===== src/rtl/mem_port_arbiter.sv =====
`default_nettype none
// ============================================================================
// Module   : mem_port_arbiter
// Brief    : Shares one single-port memory between instruction fetch and data
//            access, data first, with a watchdog on every memory transaction.
// Revision : 1.0 - initial release
// ============================================================================

module mem_port_arbiter #(
  parameter int ADDRESS_WIDTH = 32,
  parameter int DATA_WIDTH    = 32,
  parameter int WAIT_LIMIT    = 15
) (
  input  logic                     clk,
  input  logic                     rst_n,
  input  logic                     FetchReq,
  input  logic [ADDRESS_WIDTH-1:0] FetchAddr,
  input  logic                     FlushFetch,
  output logic [DATA_WIDTH-1:0]    FetchData,
  output logic                     FetchValid,
  input  logic                     DataReq,
  input  logic                     DataWe,
  input  logic [ADDRESS_WIDTH-1:0] DataAddr,
  input  logic [DATA_WIDTH-1:0]    DataWData,
  output logic [DATA_WIDTH-1:0]    DataRData,
  output logic                     DataValid,
  output logic                     MemReq,
  output logic                     MemWe,
  output logic [ADDRESS_WIDTH-1:0] MemAddr,
  output logic [DATA_WIDTH-1:0]    MemWData,
  input  logic [DATA_WIDTH-1:0]    MemRData,
  input  logic                     MemReady,
  output logic                     StallFetch,
  output logic                     FreezePipe,
  output logic                     BusError
);

  typedef enum logic [1:0] {
    IDLE  = 2'd0,
    FETCH = 2'd1,
    DATA  = 2'd2,
    RESP  = 2'd3
  } state_t;

  localparam logic [7:0] c_WAIT_LIMIT = 8'(WAIT_LIMIT);

  state_t                     r_state,     w_state;
  logic [7:0]                 r_waitCnt,   w_waitCnt;
  logic                       r_kill,      w_kill;
  logic                       r_memReq,    w_memReq;
  logic                       r_memWe,     w_memWe;
  logic [ADDRESS_WIDTH-1:0]   r_memAddr,   w_memAddr;
  logic [DATA_WIDTH-1:0]      r_memWData,  w_memWData;
  logic [DATA_WIDTH-1:0]      r_fetchData, w_fetchData;
  logic [DATA_WIDTH-1:0]      r_dataRData, w_dataRData;
  logic                       r_fetchValid, w_fetchValid;
  logic                       r_dataValid,  w_dataValid;
  logic                       r_busError,   w_busError;
  logic                       w_timeout;

  always_ff @(posedge clk or negedge rst_n) begin
    if (!rst_n) begin
      r_state      <= IDLE;
      r_waitCnt    <= '0;
      r_kill       <= 1'b0;
      r_memReq     <= 1'b0;
      r_memWe      <= 1'b0;
      r_memAddr    <= '0;
      r_memWData   <= '0;
      r_fetchData  <= '0;
      r_dataRData  <= '0;
      r_fetchValid <= 1'b0;
      r_dataValid  <= 1'b0;
      r_busError   <= 1'b0;
    end else begin
      r_state      <= w_state;
      r_waitCnt    <= w_waitCnt;
      r_kill       <= w_kill;
      r_memReq     <= w_memReq;
      r_memWe      <= w_memWe;
      r_memAddr    <= w_memAddr;
      r_memWData   <= w_memWData;
      r_fetchData  <= w_fetchData;
      r_dataRData  <= w_dataRData;
      r_fetchValid <= w_fetchValid;
      r_dataValid  <= w_dataValid;
      r_busError   <= w_busError;
    end
  end

  // Timeout fires on the cycle the counter would reach the limit, so MemReq
  // is high for exactly WAIT_LIMIT cycles of an unanswered request.
  assign w_timeout = (r_waitCnt + 8'd1) == c_WAIT_LIMIT;

  always_comb begin
    w_state      = r_state;
    w_waitCnt    = r_waitCnt;
    w_kill       = r_kill;
    w_memReq     = r_memReq;
    w_memWe      = r_memWe;
    w_memAddr    = r_memAddr;
    w_memWData   = r_memWData;
    w_fetchData  = r_fetchData;
    w_dataRData  = r_dataRData;
    w_fetchValid = 1'b0;
    w_dataValid  = 1'b0;
    w_busError   = r_busError;

    unique case (r_state)
      IDLE: begin
        if (DataReq) begin
          w_memAddr  = DataAddr;
          w_memWe    = DataWe;
          w_memWData = DataWData;
          w_memReq   = 1'b1;
          w_waitCnt  = '0;
          w_state    = DATA;
        end else if (FetchReq) begin
          w_memAddr  = FetchAddr;
          w_memWe    = 1'b0;
          w_memReq   = 1'b1;
          w_waitCnt  = '0;
          w_kill     = 1'b0;
          w_state    = FETCH;
        end
      end

      FETCH: begin
        // A redirect at any point up to completion makes this fetch wrong-path.
        w_kill = r_kill | FlushFetch;
        if (MemReady) begin
          w_memReq     = 1'b0;
          w_fetchData  = MemRData;
          w_fetchValid = ~w_kill;
          w_state      = RESP;
        end else if (w_timeout) begin
          w_memReq     = 1'b0;
          w_busError   = 1'b1;
          w_fetchData  = '0;
          w_fetchValid = ~w_kill;
          w_waitCnt    = c_WAIT_LIMIT;
          w_state      = RESP;
        end else begin
          w_waitCnt    = r_waitCnt + 8'd1;
        end
      end

      DATA: begin
        if (MemReady) begin
          w_memReq    = 1'b0;
          w_dataValid = 1'b1;
          if (!r_memWe) w_dataRData = MemRData;
          w_state     = RESP;
        end else if (w_timeout) begin
          w_memReq    = 1'b0;
          w_busError  = 1'b1;
          w_dataRData = '0;
          w_dataValid = 1'b1;
          w_waitCnt   = c_WAIT_LIMIT;
          w_state     = RESP;
        end else begin
          w_waitCnt   = r_waitCnt + 8'd1;
        end
      end

      RESP: begin
        w_state = IDLE;
      end

      default: begin
        w_state = IDLE;
      end
    endcase
  end

  assign FetchData  = r_fetchData;
  assign FetchValid = r_fetchValid;
  assign DataRData  = r_dataRData;
  assign DataValid  = r_dataValid;
  assign MemReq     = r_memReq;
  assign MemWe      = r_memWe;
  assign MemAddr    = r_memAddr;
  assign MemWData   = r_memWData;
  assign BusError   = r_busError;

  // Redirect must never be blocked, so a flush lifts the fetch stall.
  assign StallFetch = FetchReq & ~r_fetchValid & ~FlushFetch;
  assign FreezePipe = DataReq & ~r_dataValid;

endmodule

`default_nettype wire


===== config.mk =====
export PLATFORM = asap7
export DESIGN_NAME = mem_port_arbiter
export DESIGN_NICKNAME = d
export VERILOG_FILES = /design/src/rtl/mem_port_arbiter.sv
export SDC_FILE = /design/constraint.sdc
export NUM_CORES = 1
export LEC_CHECK = 0
export BUFFER_PORTS_ARGS = -buffer_cell BUFx2_ASAP7_75t_R
export CORE_ASPECT_RATIO = 1.25
export CORE_MARGIN = 1
export CORE_UTILIZATION = 25
export CORNER = BC
export CTS_CLUSTER_DIAMETER = 20
export DETAILED_ROUTE_END_ITERATION = 8
export HOLD_SLACK_MARGIN = 10.0
export PLACE_DENSITY_LB_ADDON = 0.08
export SYNTH_ARGS = -nofsm -noshare
export SYNTH_HDL_FRONTEND = slang
export SYNTH_SLANG_ARGS = --single-unit

===== constraint.sdc =====
# times in ps, capacitances in fF
create_clock -name clk -period 210 [get_ports clk]
set_input_delay 0 -clock clk [delete_from_list [all_inputs] [get_ports clk]]
set_output_delay 0 -clock clk [all_outputs]
set_load 2 [all_outputs]

After elaboration in Yosys (flattened, before gate mapping):

Cells that the tools add are included.
W data, S select, Z words.

* input bits: 135
* register bits after elaboration: 144
* word-level logic and storage cells: 78

* bitwise operators: 9
* equality and inequality tests: 10
* mux-type cells: 31
* $add $sub $neg: 1
* reductions and logical operators: 15

Operators with widths (count)
* $mux W32: 6
* $mux W8: 4
* $pmux W8 S2: 1
* $reduce_and A3 Y1: 5
* $mux W1: 13
* $add A8 B1 Y8 const B: 1
* $eq A8 B4 Y1 const B: 1
* $mux W2: 4
* $ne A2 B2 Y1 const B: 4
* $reduce_and A2 Y1: 4
* $reduce_bool A2 Y1: 4
* $pmux W2 S3: 1
* $not A1 Y1: 5
* $eq A2 B2 Y1 const B: 2
* $pmux W1 S2: 2
* $and A1 B1 Y1: 3
* $ne A3 B1 Y1 const B: 1
* $ne A3 B3 Y1 const B: 1
* $eq A2 B1 Y1 const B: 1
* $logic_not A2 Y1: 1
* $reduce_or A2 Y1: 1
* $or A1 B1 Y1: 1

Depth between registers and ports, before layout:

* depth after elaboration: 5
* gate-level depth with buffers: 7
* mapped depth without buffers: 5

Least setup slack after synthesis:

OpenSTA, ideal clock, no wires.

* path type: reg-to-reg
* from: register r_state[0]
* to: register r_waitCnt[3]
* clock period less this slack: 193.2 ps
* stages on the path, launching flop included: 8
* data arrival time: 178.6 ps
* path slack: 16.8 ps
* cells stage by stage: DFFASRHQNx1 -> BUFx3 -> XNOR2x1 -> OR2x2 -> BUFx3 -> OR4x1 -> XOR2x2 -> AND2x2

* longest elaborated chain between the ends: 4
* elaborated cells between the ends (all ways): 9
* classes of those cells: 4 x eq/ne; 1 x mux; 4 x reduce/logical

RTL lines
* start: declaration: RTL line 47 `state_t r_state, w_state;`
* start signal: assignment: RTL line 76 `r_state <= w_state;`
* $eq A2 B2 Y1 / $eq A2 B1 Y1 (equally long branches): RTL line 109 `unique case (r_state)`
* $reduce_or A2 Y1 (no line)
* $ne A2 B2 Y1 (no line) / $reduce_bool A2 Y1 (equally long branches)
* $reduce_and A3 Y1 (no line)
* end signal: assignment: RTL line 77 `r_waitCnt <= w_waitCnt;`
* end: declaration: RTL line 48 `logic [7:0] r_waitCnt, w_waitCnt;`

Parallel ways exist; a longest one is shown, timed or not.
A chain may end at the register's enable or synchronous reset.

Worst setup path after layout:

* from: register r_waitCnt[4]
* to: register r_fetchData[5] (netlist: FetchData[5])

* longest elaborated chain between the ends: 4

RTL lines
* $add A8 B1 Y8: RTL line 93 `assign w_timeout = (r_waitCnt + 8'd1) == c_WAIT_LIMIT;`
* $eq A8 B4 Y1: RTL line 93
* $reduce_bool A2 Y1 (no line)
* $reduce_and A2 Y1 (no line)
* end signal: assignment: RTL line 83 `r_fetchData <= w_fetchData;`
* end: declaration: RTL line 54 `logic [DATA_WIDTH-1:0] r_fetchData, w_fetchData;`

No other way between the ends.

==> results.toml <==
[outcome]
status = "finished, final reports clean"

[global_routing]
grt-busiest-layer = "M2"
use_m2_pct = 15.4
grt_use_total_pct = 7.44
grt_util_m3_pct = 14.7
grt_max_degree = 35
grt_pass1_wl_um = 4440
grt.overflow.total = 0
grt_pass1_vias = 8358
m4_usage_pct = 3.91

[layout]
drive_gt1_share_pct = 61.4
n_fill_cell = 2082
multi_input_area_um2 = 31.2
nets = 1757
final_cell_mix = "BUFx2, INVx1, DFFASRHQNx1, TIEHIx1, AO21x1"
ff_latch_area_um2 = 54.6
utilization_pct = 45.7
diodes = 0
layout.cells.non_filler = 1796
layout_commonest_cell = "BUFx2"
area_growth_pct = 81.1

[hold_path]
hold_start = "DataAddr[9]"
holdPathEnd = "MemAddr[9]"
holdPathStages = 7
hold_class = "input port to flop"

[worst_setup_path]
worst_r2r_path_depth = 7
rrSetupSlack_ps = 5
crit_slowest_cell = "DFFASRHQNx1"
cp_max_fo = 32
r2r_start = "r_waitCnt[4]"
crit_arrival_ps = 258
crit_family = "simple AND/OR/NAND/NOR gates"
crit_type = "flop to flop"
endpoint_kind = "flop"
r2r-end = "FetchData[5]"
startpoint_type = "flop"
critPathBufInv = 2
path_cells = "AND2x4, AND5x2, OR2x2, NAND2x1, BUFx6f, AO32x1, BUFx2"
max_stage_delay_ps = 50
cp.required_ps = 263

[sta]
fin_ws_ps = 4.73
period_needed_ps = 205
finalSetupTns_ps = 0
setup_viol = 0
fin_skew_ps = 4.07
fin_crit_sh_pct = 97.7
slew_headroom_pct = 59.7
hold_viol = 0
maxSlewViolCount = 0
tightestPinTransition_ps = 129
rsz0062_at_grt = "true"
clock.fmax_mhz = 4870

[detailed_routing]
vias = 9786
via_per_inst = 5.45
routedWlPerCell_um = 1.69
drt_iter0_drc = 175
antenna_left = 0
drt_first_pass_iters = 4
drc = 0
routed_wl_um = 3040

[yosys]
yosysTopAreaCell = "DFFASRHQNx1"
ys_types = 30
synth_top_area_share_pct = 56.5
syn_avg_cell_area_um2 = 0.149
yosysWarnings = 1
ys_ff_latch = 144
synth_area_um2 = 96.5
ys_seq_area_share_pct = 56.5
ys_top_cells_by_area = "DFFASRHQNx1, INVx1, AO22x2"
syn_inst = 648

[placed_design]
dp.cells = 1210
port_buffers = 269
dp_hpwl_um = 2020
gp_congestion = 0.538
dp_slack_ps = 3.57

[clock_network]
clk_pin_slew_worst_paths_ps = 10
cts_sinks = 144
clk_latency_ps = 59
cts_tree = "done"
ctsHtreeMaxLevel = 4
cts_max_path_buffers = 2
cts_root_buf = "BUFx8"
cts_inserted_buffers = 17

[die]
core.rowCount = 81
core_area_um2 = 383
die-area_um2 = 469
boundaryPins = 270
die_height_um = 24.0
initial_utilization_pct = 25.2
die_w_um = 19.6

[pwr]
comb_power_share_pct = 46.2
p_int_uw = 3960
swShare_pct = 34.1
p_leak_uw = 0.0884
p_seq_share_pct = 31.7
irDropWorstVdd_mv = 8.76
power_density_nw_per_um2 = 34400
clkPwrFrac_pct = 22.1
p_sw_uw = 2050

[job]
maxCapViolCount = 0
==> power groups by stage <==
stage                     combinational [uW]  clock (uW)  sequential (uW)
final                                   2770        1330             1910
after global routing                    2920        1390             1930
after CTS                               2570        1360             1910
after detailed placement                2340           0             1930
after global placement                  2340           0             1930
after floorplan                         1550           0             1900
==> Yosys cell counts, drive strengths merged <==
master	count
AND2	41
AND3	8
AND4	2
AND5	1
AO21	41
AO22	32
AO32	34
AOI21	32
BUF	40
DFFASRHQN	144
INV	171
NAND2	36
NOR2	5
OA21	7
OA211	33
OAI21	5
OAI22	1
OR2	5
OR3	2
OR4	4
OR5	1
TIEHI	1
XNOR2	1
XOR2	1
==> flip-flops by register name, summed over array words and instances, names as in the netlist, 2 cells and up <==
signal,flops
r_waitCnt,8
FetchData,32
MemAddr,32
MemWData,32
DataRData,32
r_state,2
==> layout make-up <==
cell class              instances  share of cell area (%)
clock buffers                  19                    3.30
clock inverters                12                   0.692
inverters                     171                    4.29
multi-input cells             292                    17.8
flip-flops and latches        144                    31.2
well taps                     162                    2.70
tie cells                     144                    3.60
repair buffers                852                    36.3
==> worst max path at each step <==
stage                       startpoint           end  slack, ps  cells after the start
final                     r_waitCnt[4]  FetchData[5]          5                      7
after global routing      r_waitCnt[4]  FetchData[5]       -0.9                      7
after CTS                   r_state[1]   MemAddr[29]        0.6                      4
after detailed placement    r_state[1]   MemAddr[18]          4                      4
after global placement      r_state[1]   MemAddr[29]          5                      4
after floorplan             r_state[0]  r_waitCnt[3]         17                      7
==> metrics by stage <==
step | area (um^2) | total power (uW) | hold WS (ps)
final | 175 | 6010 | 1.50
after global routing | 175 | 6240 | -0.455
after CTS | 152 | 5850 | -37.8
after detailed placement | 127 | 4270 | 14.2
after global placement | 127 | 4270 | 13.4
after floorplan | 103 | 3450 | -16.9
==> metal layers <==
metal	vias up	wire (um)
M1	3892	-
M2	5263	1140
M3	490	1490
M4	137	277
M5	2	128
M6	2	0
M7	-	4
==> logic make-up after synthesis <==
kind of cell / after synthesis / synth area share [%]
other: 1 / 0.0453
buffers and inverters: 211 / 11.1
XOR/XNOR: 2 / 0.347
AO/OA/AOI/OAI: 185 / 22.0
AND/OR/NAND/NOR: 105 / 9.98
flip-flops: 144 / 56.5
==> worst min-delay path: stages <==
cell	delay [ps]
BUFx2	10
BUFx2	12
BUFx2	12
INVx1	4
BUFx2	11
OA211x2	18
AOI21x1	5
==> what timing repair did <==
action	4_1_cts	5_1_grt
endpoints found under the hold margin	288	69
setup buffers	0	5
resized for setup	0	1
hold buffers	250	300
setup endpoints to repair	0	55
Note: power is estimated with default switching activity, not from simulation.
